`src/rtl/hazard_stall_unit_pkg.sv`:
```
// Shared pipeline-control definitions: opcodes, hazard FSM encoding, NOP word.
// Imported by hazard_stall_unit and forward_unit.
package hazard_stall_unit_pkg;

  localparam int INSTR_W = 16;
  localparam int OPC_W   = 5;
  localparam int REG_W   = 3;

  // Opcodes that matter to hazard and forwarding decisions
  localparam logic [OPC_W-1:0] OP_HALT = 5'b00000;
  localparam logic [OPC_W-1:0] OP_NOP  = 5'b00001;
  localparam logic [OPC_W-1:0] OP_LD   = 5'b10001;
  localparam logic [OPC_W-1:0] OP_STU  = 5'b10011;
  localparam logic [OPC_W-1:0] OP_LBI  = 5'b11000;
  localparam logic [OPC_W-1:0] OP_SLBI = 5'b10010;
  localparam logic [OPC_W-1:0] OP_JAL  = 5'b00110;
  localparam logic [OPC_W-1:0] OP_JALR = 5'b00111;

  // Word loaded into a pipeline register when it is bubbled or flushed
  localparam logic [INSTR_W-1:0] NOP_INSTR = {OP_NOP, 11'd0};

  typedef enum logic [1:0] {
    ST_RUN   = 2'd0,
    ST_LDUSE = 2'd1,
    ST_HALT  = 2'd2
  } hsu_state_e;

  // True when a source operand is actually read and names the given register
  function automatic logic reg_match(input logic used,
                                     input logic [REG_W-1:0] src,
                                     input logic [REG_W-1:0] dst);
    return used && (src == dst);
  endfunction

endpackage

```
`src/rtl/hazard_stall_unit_sat.sv`:
```
// Saturating up-counter with synchronous active-high reset.
module sat_counter #(
  parameter int CNT_W = 16
) (
  input  logic             clk,
  input  logic             rst,
  input  logic             en,
  output logic [CNT_W-1:0] cnt
);

  logic [CNT_W-1:0] cnt_q;
  logic [CNT_W-1:0] cnt_d;

  // Next count: hold at all-ones instead of wrapping
  always_comb begin
    // NOTE: every combinational output gets a default first so no path leaves it unassigned (no latch).
    cnt_d = cnt_q;
    if (en && (cnt_q != '1)) begin
      cnt_d = cnt_q + 1'b1;
    end
  end

  // Count register
  always_ff @(posedge clk) begin
    // NOTE: sequential state uses non-blocking assignment so all flops update from pre-edge values.
    if (rst) begin
      cnt_q <= '0;
    end else begin
      cnt_q <= cnt_d;
    end
  end

  assign cnt = cnt_q;

endmodule

```
`src/rtl/hazard_stall_unit.sv`:
```
// Per-cycle pipeline control: load-use stall, branch flush, memory-busy freeze,
// sticky HALT, plus a saturating stall-cycle counter for performance debug.
module hazard_stall_unit
  import hazard_stall_unit_pkg::*;
#(
  parameter int LDUSE_CYCLES = 1,
  parameter int CNT_W        = 16
) (
  input  logic             clk,
  input  logic             rst,
  input  logic             valid_d,
  input  logic [REG_W-1:0] rs_d,
  input  logic [REG_W-1:0] rt_d,
  input  logic             use_rs_d,
  input  logic             use_rt_d,
  input  logic [REG_W-1:0] dest_e,
  input  logic             dest_valid_e,
  input  logic             mem_read_ex,
  input  logic             br_taken_e,
  input  logic             halt_m,
  input  logic             mem_busy,
  output logic             stall_fd,
  output logic             bubble_de,
  output logic             flush_fd,
  output logic             flush_de,
  output logic             freeze_all,
  output logic             halted,
  output logic [CNT_W-1:0] stall_cnt
);

  // Extra bubbles still owed after the first one, loaded on hazard detection
  localparam logic [1:0] LDUSE_RELOAD = 2'(LDUSE_CYCLES - 1);

  hsu_state_e state_q, state_d;
  logic [1:0] ldcnt_q, ldcnt_d;
  logic       hazard;

  // Load in execute feeding a register that decode is about to read
  assign hazard = valid_d && mem_read_ex && dest_valid_e &&
                  (reg_match(use_rs_d, rs_d, dest_e) || reg_match(use_rt_d, rt_d, dest_e));

  // Next state and control outputs, in priority HALT > busy > branch > load-use > advance
  always_comb begin
    state_d    = state_q;
    ldcnt_d    = ldcnt_q;
    stall_fd   = 1'b0;
    bubble_de  = 1'b0;
    flush_fd   = 1'b0;
    flush_de   = 1'b0;
    freeze_all = 1'b0;
    halted     = 1'b0;

    if (!rst) begin
      if (state_q == ST_HALT) begin
        halted     = 1'b1;
        freeze_all = 1'b1;
        stall_fd   = 1'b1;
      end else if (halt_m && !mem_busy) begin
        // HALT is retiring: fetch nothing more, let the back end drain it
        stall_fd = 1'b1;
        state_d  = ST_HALT;
        ldcnt_d  = 2'd0;
      end else if (mem_busy) begin
        // Whole pipe waits on data memory; pending load-use work is kept
        freeze_all = 1'b1;
        stall_fd   = 1'b1;
      end else if (br_taken_e) begin
        // Decode holds wrong-path work, so any pending load-use is moot
        flush_fd = 1'b1;
        flush_de = 1'b1;
        state_d  = ST_RUN;
        ldcnt_d  = 2'd0;
      end else if (state_q == ST_LDUSE) begin
        stall_fd  = 1'b1;
        bubble_de = 1'b1;
        ldcnt_d   = ldcnt_q - 2'd1;
        if (ldcnt_q == 2'd1) begin
          state_d = ST_RUN;
        end
      end else if (hazard) begin
        stall_fd  = 1'b1;
        bubble_de = 1'b1;
        if (LDUSE_CYCLES > 1) begin
          state_d = ST_LDUSE;
          ldcnt_d = LDUSE_RELOAD;
        end
      end
    end
  end

  // FSM state and load-use countdown registers
  always_ff @(posedge clk) begin
    if (rst) begin
      state_q <= ST_RUN;
      ldcnt_q <= 2'd0;
    end else begin
      state_q <= state_d;
      ldcnt_q <= ldcnt_d;
    end
  end

  sat_counter #(
    .CNT_W(CNT_W)
  ) u_stall_cnt (
    .clk(clk),
    .rst(rst),
    .en ((stall_fd || freeze_all) && !halted),
    .cnt(stall_cnt)
  );

endmodule

```
`config.mk`:
```
export PLATFORM = asap7
export DESIGN_NAME = hazard_stall_unit
export DESIGN_NICKNAME = d
export VERILOG_FILES = /design/src/rtl/hazard_stall_unit_pkg.sv /design/src/rtl/hazard_stall_unit_sat.sv /design/src/rtl/hazard_stall_unit.sv
export SDC_FILE = /design/constraint.sdc
export NUM_CORES = 1
export LEC_CHECK = 0
export ABC_AREA = 1
export BUFFER_PORTS_ARGS = -buffer_cell BUFx2_ASAP7_75t_R
export CORE_ASPECT_RATIO = 1.5
export CORE_MARGIN = 0.75
export CORE_UTILIZATION = 50
export CORNER = TC
export CTS_CLUSTER_SIZE = 25
export DETAILED_ROUTE_END_ITERATION = 7
export PLACE_DENSITY = 0.77
export REMOVE_ABC_BUFFERS = 1
export SYNTH_ARGS = -nofsm -noshare
export SYNTH_HDL_FRONTEND = slang
export SYNTH_SLANG_ARGS = --single-unit
```
`constraint.sdc`:
```
# times in ps, capacitances in fF
create_clock -name clk -period 350 [get_ports clk]
set_clock_uncertainty 15 [all_clocks]
set_input_delay 87.5 -clock clk [delete_from_list [all_inputs] [get_ports clk]]
set_output_delay 87.5 -clock clk [all_outputs]
set_load 1 [all_outputs]
```
==> summary.txt, run 1 <==
setup ws final - 13.67 ps
power density over the cells - 5017 nW/um2
Setup Fix Bufs, Post-CTS - 0
antenna cells - 0
Synth area leaders - DFFHQNx1 (24%), AOI21x1 (11%), OAI21x1 (10%)
Final HPWL DP - 300.4 um
Rel. slew slack - 78.56%
area leader, netlist - DFFHQNx1
Worst VDD drop - 3095 uV
final total power - 0.0001279 W
WL M4 - 25 um
Non-Filler Instances - 261
routed len/inst - 1.330 um
DP Worst Slack - 10.80 ps
chip height - 9.378 um
final hold vios - 0
# DRC - 0
Comb power frac - 21.5%
wl on M2 - 113 um
sequential share of the synthesized area - 23.96%
FF+latch count, synth - 17
fraction of registers with async set/reset - 0%
Root Buffer - BUFx2
CTS Buf Count - 3
reg2reg setup slack - 46 ps
1st-iter DRT viols - 9
vias in the first global route - 1467
Worst Tran Pin Value - 68.61 ps
DR pass1 iterations - 2
critical path peak fanout - 2
Mapped Area - 20.69 um2
wire length on M3 - 186 um
max incr delay on CP - 24 ps
fin crit period - 336.3 ps
htree depth - 1
fin crit share - 96.09%
clock latency at the later pin of the worst-skew pair - 46 ps
first-pass GRT wire length - 585 um
cells along the critical path - BUFx2 > XOR2x1 > NOR2x1 > NAND2x1 > AOI21x1 > OAI21x1 > INVx1 > BUFx2
clk sinks - 17
clock share of power - 31.5%
Main synth FF type - DFFHQNx1
CP delay by family, top - buffers and inverters
Setup TNS - 0 ps
Synth cell types - 21
status - completed
commonest cells in the netlist - INVx1 (22), AOI21x1 (19), OAI21x1 (18)
CP required - 248 ps
final net count - 225
crit path launch type - input port
Worst Path Buf+Inv - 3
via count - 1406
setup violators final - 0
Layout area overhead - 23.19%
Mapped Cells - 164
Internal Pwr Total - 0.00008988 W
part of the power in registers - 46.9%
CP Capture Type - output pin
IO Port Bufs - 40
switching share of power - 29.69%
initial core utilization - 52.25%
boundary pin count - 41
Top Layer Used - M5
post-synth top area share - 23.96%
CTS max path bufs - 2
RSZ-0062 raised after global routing - no
largest net degree at the start of global routing - 17
CTS tree - built
cell mode on critical path - BUFx2
Static Leak - 21.92 nW
dominant cell by count in the synthesized netlist - INVx1
crit path kind - in -> out
critical path arrival - 234 ps
GR Overflow Total - 0
Hold Crit Class - reg -> reg
via density per instance - 5.387
die area - 63.32 um2
Placed Cells - 257
gp weighted congestion - 0.4914
row count - 28
max-cap viol count - 0
Max Fclk - 2973 MHz
share of cells above drive strength 1 - 40.49%
max-slew violations - 0
Die X - 6.752 um
final wirelength - 347 um
CP max-delay cell - BUFx2
post-layout util - 64.36%
Worst-path clk slew - 33 ps
Yosys warning total - 1
Antenna Nets Post-Route - 0
Mean Syn Cell Area - 0.1262 um2
GRT Total Usage - 7.329%
core box area - 39.60 um2
NetSw - 0.00003797 W
-- power by group through the flow --
stage | logic (W) | registers (W) | clock network [W]
2_1_floorplan | 0.0000164 | 0.0000623 | 0
3_3_place_gp | 0.0000274 | 0.0000625 | 0
3_5_place_dp | 0.0000277 | 0.0000625 | 0
4_1_cts | 0.0000278 | 0.0000599 | 0.0000407
5_1_grt | 0.0000289 | 0.0000601 | 0.0000425
6_report | 0.0000275 | 0.0000600 | 0.0000403
-- area by class of cell --
type	count	area, um2
well taps	56	1.633
multi-input cells	113	13.76
repair buffers	44	3.441
clock buffers	4	0.4228
inverters	27	1.254
fillers	221	14.11
flip-flops and latches	17	4.972
-- state kept, by name, summed over array words and instances, names as in the netlist --
signal,count
u_stall_cnt.cnt,16
state_q,1
-- cells in the final DEF, fill, tap and decap left out --
cell type / synthesis / layout
NAND2x1: 14 / 14
NOR2x1: 14 / 14
NAND2x2: 11 / 11
BUFx2: 5 / 43
XOR2x1: 6 / 6
NAND3x1: 3 / 3
NOR3x2: 1 / 1
NOR3x1: 3 / 3
AO21x1: 2 / 2
AND2x2: 2 / 2
BUFx6f: 0 / 1
INVx2: 5 / 5
NOR2x2: 3 / 3
DFFHQNx2: 0 / 1
BUFx3: 1 / 2
OA21x2: 1 / 1
BUFx10: 0 / 2
DFFHQNx1: 17 / 16
INVx1: 22 / 22
XOR2x2: 11 / 11
OAI21x1: 18 / 18
AND3x1: 5 / 5
AOI21x1: 19 / 19
-- final timing paths --
kind / cells past startpoint / start / endpoint
max: 8 / dest_e[1] / stall_fd
min: 1 / u_stall_cnt.cnt[15]$_SDFFE_PP0P_ / u_stall_cnt.cnt[15]$_SDFFE_PP0P_
max reg2reg: 9 / u_stall_cnt.cnt[0]$_SDFFE_PP0P_ / u_stall_cnt.cnt[7]$_SDFFE_PP0P_
min reg2reg: 1 / u_stall_cnt.cnt[15]$_SDFFE_PP0P_ / u_stall_cnt.cnt[15]$_SDFFE_PP0P_
-- metrics by stage --
step	area, um2	hold WS, ps
floorplan	19.97	42.29
global placement	25.05	45.64
detailed placement	25.05	46.38
CTS	25.47	46.24
global route	25.49	49.76
finish	25.49	46.01
-- routing by layer --
| layer | vias to the layer above | GRT usage [%] |
|---|---|---|
| M7 | - | 0 |
| M6 | 0 | 0 |
| M5 | 0 | 3.555 |
| M4 | 30 | 2.672 |
| M3 | 64 | 15.63 |
| M2 | 731 | 13.56 |
| M1 | 581 | - |
-- logic make-up (layout without fill, tap and decap cells) --
group / after synthesis / in the layout / share of synthesized area, %
compound gates: 40 / 40 / 22.20
xor+xnor: 17 / 17 / 13.60
buf+inv: 34 / 75 / 9.514
flops: 17 / 17 / 23.96
simple gates: 56 / 56 / 30.73
-- what timing repair did --
| action | in CTS | in global routing |
|---|---|---|
| resized for setup | 0 | 1 |
| hold buffers | 0 | 0 |
| setup endpoints to repair | 0 | 1 |
| hold endpoints to repair | 0 | 0 |
-- worst reg2reg max path, delay by kind of cell (launching register included) --
kind	cells	stage delay, ps
AO/OA/AOI/OAI	2	32
flip-flops	1	83
buffers and inverters	1	33
AND/OR/NAND/NOR	6	126
Note: power is estimated with default switching activity, not from simulation.
==> run 2, diff against run 1 <==
--- a/config.mk
+++ b/config.mk
@@ -15,6 +15,7 @@
 export DETAILED_ROUTE_END_ITERATION = 7
 export PLACE_DENSITY = 0.77
 export REMOVE_ABC_BUFFERS = 1
+export SETUP_SLACK_MARGIN = 2.0
 export SYNTH_ARGS = -nofsm -noshare
 export SYNTH_HDL_FRONTEND = slang
 export SYNTH_SLANG_ARGS = --single-unit
==> constraint.sdc (replaced) <==
# times in ps, capacitances in fF
create_clock -name clk -period 440 [get_ports clk]
set_clock_uncertainty 15 [all_clocks]
set_input_delay 66 -clock clk [delete_from_list [all_inputs] [get_ports clk]]
set_output_delay 66 -clock clk [all_outputs]
set_load 1 [all_outputs]
==> run 2 against run 1 <==
  * Clock power fell by 41%
  * Flip-flop and latch count did not move
  * Sequential power fell by 21%
  * Final cell count fell by 0.38%
  * Register-to-register slack improved by 57 ps
  * Count of clock-buffer cells in the layout did not move
  * Combinational power fell by 24%
  * Die area did not move
  * Critical path type is now reg -> out
  * Largest cell class unchanged
==> summary.txt, run 2 (synthesis gave the netlist of run 1 again) <==
status - completed
Max Fclk - 2681 MHz
CP required - 359 ps (+111 ps)
CTS resizes - 0 (unchanged)
initial core utilization - 52.25% (unchanged)
CTS max path bufs - 2 (unchanged)
CTS Hold Bufs - 0 (unchanged)
largest net degree at the start of global routing - 19 (+2)
max-slew violations - 0 (unchanged)
1st-iter DRT viols - 5 (-4)
fin crit share - 84.77%
setup ws final - 67.02 ps (+53.35 ps)
gp weighted congestion - 0.4950 (+0.73%)
IO Port Bufs - 40 (unchanged)
# DRC - 0 (unchanged)
wl on M2 - 118 um (+4.4%)
vias in the first global route - 1471 (+0.27%)
row count - 28 (unchanged)
RSZ-0062 raised after global routing - no
clk sinks - 17 (unchanged)
max FFs per register - 16 (unchanged)
DP Worst Slack - 78.20 ps (+67.40 ps)
hold path cells - 3 (+2)
CTS tree - built
Worst Tran Pin Value - 134.0 ps (+65.37 ps)
GR Overflow Total - 0 (unchanged)
wire length on M3 - 190 um (+2.2%)
cells along the critical path - AND3x1 > INVx1 > OAI21x1 > INVx1 > BUFx2
CP Capture Type - output pin
Hold Crit Class - in -> reg
final net count - 224 (-0.44%)
reg2reg path depth - 6 (-3)
Worst VDD drop - 1527 uV (-51%)
setup violators final - 0 (unchanged)
first-pass GRT wire length - 612 um (+4.6%)
CP delay by family, top - flip-flops
max-cap viol count - 0 (unchanged)
CTS Buf Count - 3 (unchanged)
Setup Fix Bufs, Post-CTS - 0 (unchanged)
core box area - 39.60 um2 (unchanged)
crit path kind - reg -> out
antenna cells - 0 (unchanged)
Setup TNS - 0 ps (unchanged)
final total power - 0.00009248 W (-28%)
CP max-delay cell - DFFHQNx1
fin crit period - 373.0 ps
Layout area overhead - 21.21%
Die X - 6.752 um (unchanged)
Rel. slew slack - 58.13% (-20 points)
via count - 1436 (+2.1%)
clock latency at the later pin of the worst-skew pair - 44 ps (-2 ps)
commonest non-fill, non-tap cell in the layout - BUFx2
worst hold margin - 37.49 ps (-8.524 ps)
via density per instance - 5.523 (+2.5%)
die area - 63.32 um2 (unchanged)
post-layout util - 63.33% (-1.0 points)
Antenna Nets Post-Route - 0 (unchanged)
DR pass1 iterations - 2 (unchanged)
chip height - 9.378 um (unchanged)
Crit path depth - 5 (-3)
Static Leak - 21.18 nW (-3.4%)
GRT Total Usage - 7.612% (+0.28 points)
WL M4 - 29 um (+16%)
max incr delay on CP - 80 ps (+56 ps)
commonest cells after routing, fill and taps aside - BUFx2 (44), INVx1 (22), AOI21x1 (19), OAI21x1 (18), DFFHQNx1 (17)
Worst Path Buf+Inv - 3 (unchanged)
routed len/inst - 1.377 um (+3.6%)
Root Buffer - BUFx2
cell mode on critical path - INVx1
critical path arrival - 292 ps (+58 ps)
critical path peak fanout - 9 (+7)
htree depth - 1 (unchanged)
Worst-path clk slew - 31 ps (-2 ps)
crit path launch type - register
Final HPWL DP - 303.5 um (+1.0%)
final hold vios - 0 (unchanged)
final wirelength - 358 um (+3.2%)
power density over the cells - 3688 nW/um2 (-26%)
share of cells above drive strength 1 - 39.71% (-0.78 points)
boundary pin count - 41 (unchanged)
-- run 2: cell count changes in the layout (fill, tap and decap cells not counted), sizes merged --
cell and delta:
BUF -1
-- run 2: worst paths after layout --
check / start / endpoint / slack [ps]
worst max-delay path: state_q[1]$_SDFFE_PP0P_ / stall_fd / 67
worst min-delay path: mem_busy / state_q[1]$_SDFFE_PP0P_ / 37
worst max register to register: state_q[1]$_SDFFE_PP0P_ / u_stall_cnt.cnt[1]$_SDFFE_PP0P_ / 104
worst min register to register: u_stall_cnt.cnt[15]$_SDFFE_PP0P_ / u_stall_cnt.cnt[15]$_SDFFE_PP0P_ / 46
-- run 2: per-stage QoR --
step,instance area [um2],std cells
global route,25.08,260
detailed placement,24.79,256
CTS,25.08,260
finish,25.08,260
floorplan,19.97,157
global placement,24.79,256
-- run 2: layer usage --
metal  vias to the layer above  part of all wire [%]  global-route usage [%]
M4                          24                   8.1                   2.110
M5                           0                   5.3                   3.219
M6                           0                     0                       0
M1                         579                     -                       -
M7                           -                     0                       0
M3                          84                    53                   16.82
M2                         749                    33                   14.39
-- run 2: worst min-delay path, cell delays in order --
cell    delay [ps]
BUFx2           16
NOR2x1          11
AO21x1          21
-- run 2: final cells by class --
type	instances	area, um2
inverter	27	1.254
fill	223	14.52
multi-input combinational	113	13.76
sequential	17	4.957
tap	56	1.633
timing repair buffer	43	3.178
clock buffer	4	0.2916
-- run 2: report_power, final --
group | internal [W] | switching [W]
clock | 0.00000929 | 0.0000145
sequential | 0.0000463 | 0.00000143
combinational | 0.00000763 | 0.0000134
==> run 3, diff against run 2 <==
--- a/config.mk
+++ b/config.mk
@@ -9,11 +9,11 @@
 export BUFFER_PORTS_ARGS = -buffer_cell BUFx2_ASAP7_75t_R
 export CORE_ASPECT_RATIO = 1.5
 export CORE_MARGIN = 0.75
-export CORE_UTILIZATION = 50
+export CORE_UTILIZATION = 49
 export CORNER = TC
 export CTS_CLUSTER_SIZE = 25
 export DETAILED_ROUTE_END_ITERATION = 7
-export PLACE_DENSITY = 0.77
+export PLACE_DENSITY = 0.78
 export REMOVE_ABC_BUFFERS = 1
 export SETUP_SLACK_MARGIN = 2.0
 export SYNTH_ARGS = -nofsm -noshare
==> constraint.sdc (replaced) <==
# times in ps, capacitances in fF
create_clock -name clk -period 300 [get_ports clk]
set_clock_uncertainty 15 [all_clocks]
set_input_delay 45 -clock clk [delete_from_list [all_inputs] [get_ports clk]]
set_output_delay 45 -clock clk [all_outputs]
set_load 1 [all_outputs]
==> run 3 against run 2 <==
  * Global-route usage shrank 0.23 points
  * Final cell count up 3.5%
  * Routed wire length fell by 4.2%
  * Largest cell class unchanged
  * Highest routed layer unchanged
  * Sequential share of layout area down 0.66 points
  * Count of clock-buffer cells in the layout stayed put
  * Largest power group unchanged
  * Critical path type is now reg -> reg
  * Via count decreased by 3.1%
==> summary.txt, run 3 (synthesis gave the netlist of run 1 again) <==
NetSw - 0.00004347 W (+48%)
Hold Crit Class - in -> reg
Worst Tran Pin Value - 79.42 ps (-54.56 ps)
CTS tree - built
DR pass1 iterations - 2 (unchanged)
Internal Pwr Total - 0.00009571 W (+51%)
CTS Hold Bufs - 0 (unchanged)
status - completed
commonest non-fill, non-tap cell in the layout - BUFx2
row count - 29 (+3.6%)
final total power - 0.0001392 W (+51%)
Static Leak - 22.51 nW (+6.3%)
critical path peak fanout - 13 (+4)
final hold vios - 0 (unchanged)
Worst VDD drop - 2526 uV (+65%)
antenna cells - 0 (unchanged)
Post-DP Area - 25.57 um2 (+3.2%)
worst hold margin - 11.69 ps (-25.80 ps)
Root Buffer - BUFx2
Antenna Nets Post-Route - 0 (unchanged)
Comb power frac - 25.6% (+2.9 points)
max-cap viol count - 0 (unchanged)
Max Fclk - 3546 MHz
setup violators final - 0 (unchanged)
max incr delay on CP - 72 ps (-8 ps)
part of the power in registers - 49.3% (-2.3 points)
final wirelength - 343 um (-4.2%)
CTS Buf Count - 3 (unchanged)
clk sinks - 17 (unchanged)
core box area - 41.44 um2 (+4.6%)
largest net degree at the start of global routing - 19 (unchanged)
via count - 1391 (-3.1%)
CTS resizes - 0 (unchanged)
Setup TNS - 0 ps (unchanged)
routed len/inst - 1.275 um (-7.4%)
Final HPWL DP - 288.7 um (-4.9%)
boundary pin count - 41 (unchanged)
Rel. slew slack - 75.18% (+17 points)
switching share of power - 31.23% (-0.43 points)
CP max-delay cell - DFFHQNx1
Layout area overhead - 25.37%
CTS max path bufs - 2 (unchanged)
via density per instance - 5.171 (-6.4%)
# DRC - 0 (unchanged)
Worst-path clk slew - 31 ps (about the same)
htree depth - 1 (unchanged)
RSZ-0062 raised after global routing - no
CP required - 319 ps (-40 ps)
vias in the first global route - 1450 (-1.4%)
power density over the cells - 5367 nW/um2 (+46%)
final net count - 231 (+3.1%)
cells along the critical path - NOR2x2 > NAND2x2 > NOR3x2 > NAND3x1 > OAI21x1 > NOR2x2 > BUFx10 > NAND2x1 > AOI21x1
max FFs per register - 16 (unchanged)
gp weighted congestion - 0.4781 (-3.4%)
post-route cell area - 25.94 um2 (+3.4%)
initial core utilization - 49.93% (-2.3 points)
CP Capture Type - register
clock share of power - 25.1% (-0.6 points)
die area - 64.36 um2 (+1.6%)
chip height - 9.458 um (+0.85%)
crit path kind - reg -> reg
GR Overflow Total - 0 (unchanged)
crit path launch type - register
max-slew violations - 0 (unchanged)
IO Port Bufs - 40 (unchanged)
commonest cells after routing, fill and taps aside - BUFx2 (44), INVx1 (21), AOI21x1 (19), OAI21x1 (18), DFFHQNx1 (17)
1st-iter DRT viols - 20 (+15)
fin crit share - 93.99%
fin crit period - 282.0 ps
Die X - 6.805 um (+0.78%)
share of cells above drive strength 1 - 42.65% (+2.9 points)
clock latency at the later pin of the worst-skew pair - 45 ps (about the same)
GRT Total Usage - 7.384% (-0.23 points)
cell mode on critical path - NOR2x2
Setup Fix Bufs, Post-CTS - 0 (unchanged)
first-pass GRT wire length - 592 um (-3.3%)
critical path arrival - 301 ps (+9 ps)
-- run 3: worst paths after layout --
check        depth (start not counted)  slack [ps]                          endpoint                             start
max                                  9          18  u_stall_cnt.cnt[13]$_SDFFE_PP0P_   u_stall_cnt.cnt[4]$_SDFFE_PP0P_
max reg2reg                          9          18  u_stall_cnt.cnt[13]$_SDFFE_PP0P_   u_stall_cnt.cnt[4]$_SDFFE_PP0P_
min reg2reg                          1          46  u_stall_cnt.cnt[15]$_SDFFE_PP0P_  u_stall_cnt.cnt[15]$_SDFFE_PP0P_
min                                  3          12           state_q[1]$_SDFFE_PP0P_                          mem_busy
-- run 3: layout make-up --
class	instances	area (um2)
multi-input cells	113	13.82
inverters	27	1.268
clock buffers	4	0.2916
fillers	249	15.50
flip-flops and latches	17	4.957
repair buffers	50	3.907
well taps	58	1.691
-- run 3: per-stage QoR --
stage,setup WS [ps],util (%),cells
floorplan,-80.02,-,157
global placement,15.87,61.72,265
detailed placement,11.32,61.72,265
CTS,9.660,62.42,269
global route,6.611,62.60,269
finish,18.03,62.60,269
-- run 3: metal layers --
metal  part of all wire, %  routed length, um  track usage [%]
M2                      33                113            13.95
M3                      53                182            15.61
M4                     7.6                 26            2.290
M5                     6.1                 21            3.851
M6                       0                  0                0
M7                       0                  0                0
-- run 3: critical path: cells and delay by family, from the launching register on --
family,cells,cell delay (ps)
and+or+nand+nor,6,114
AOI/OAI and AO/OA,2,33
buffers and inverters,1,32
DFF,1,72
-- run 3: power by group through the flow --
stage | logic [W] | registers [W] | clock network [W]
after global routing | 0.0000372 | 0.0000687 | 0.0000375
after detailed placement | 0.0000357 | 0.0000716 | 0
after global placement | 0.0000356 | 0.0000716 | 0
final | 0.0000356 | 0.0000686 | 0.0000350
after floorplan | 0.0000191 | 0.0000727 | 0
after CTS | 0.0000358 | 0.0000687 | 0.0000356
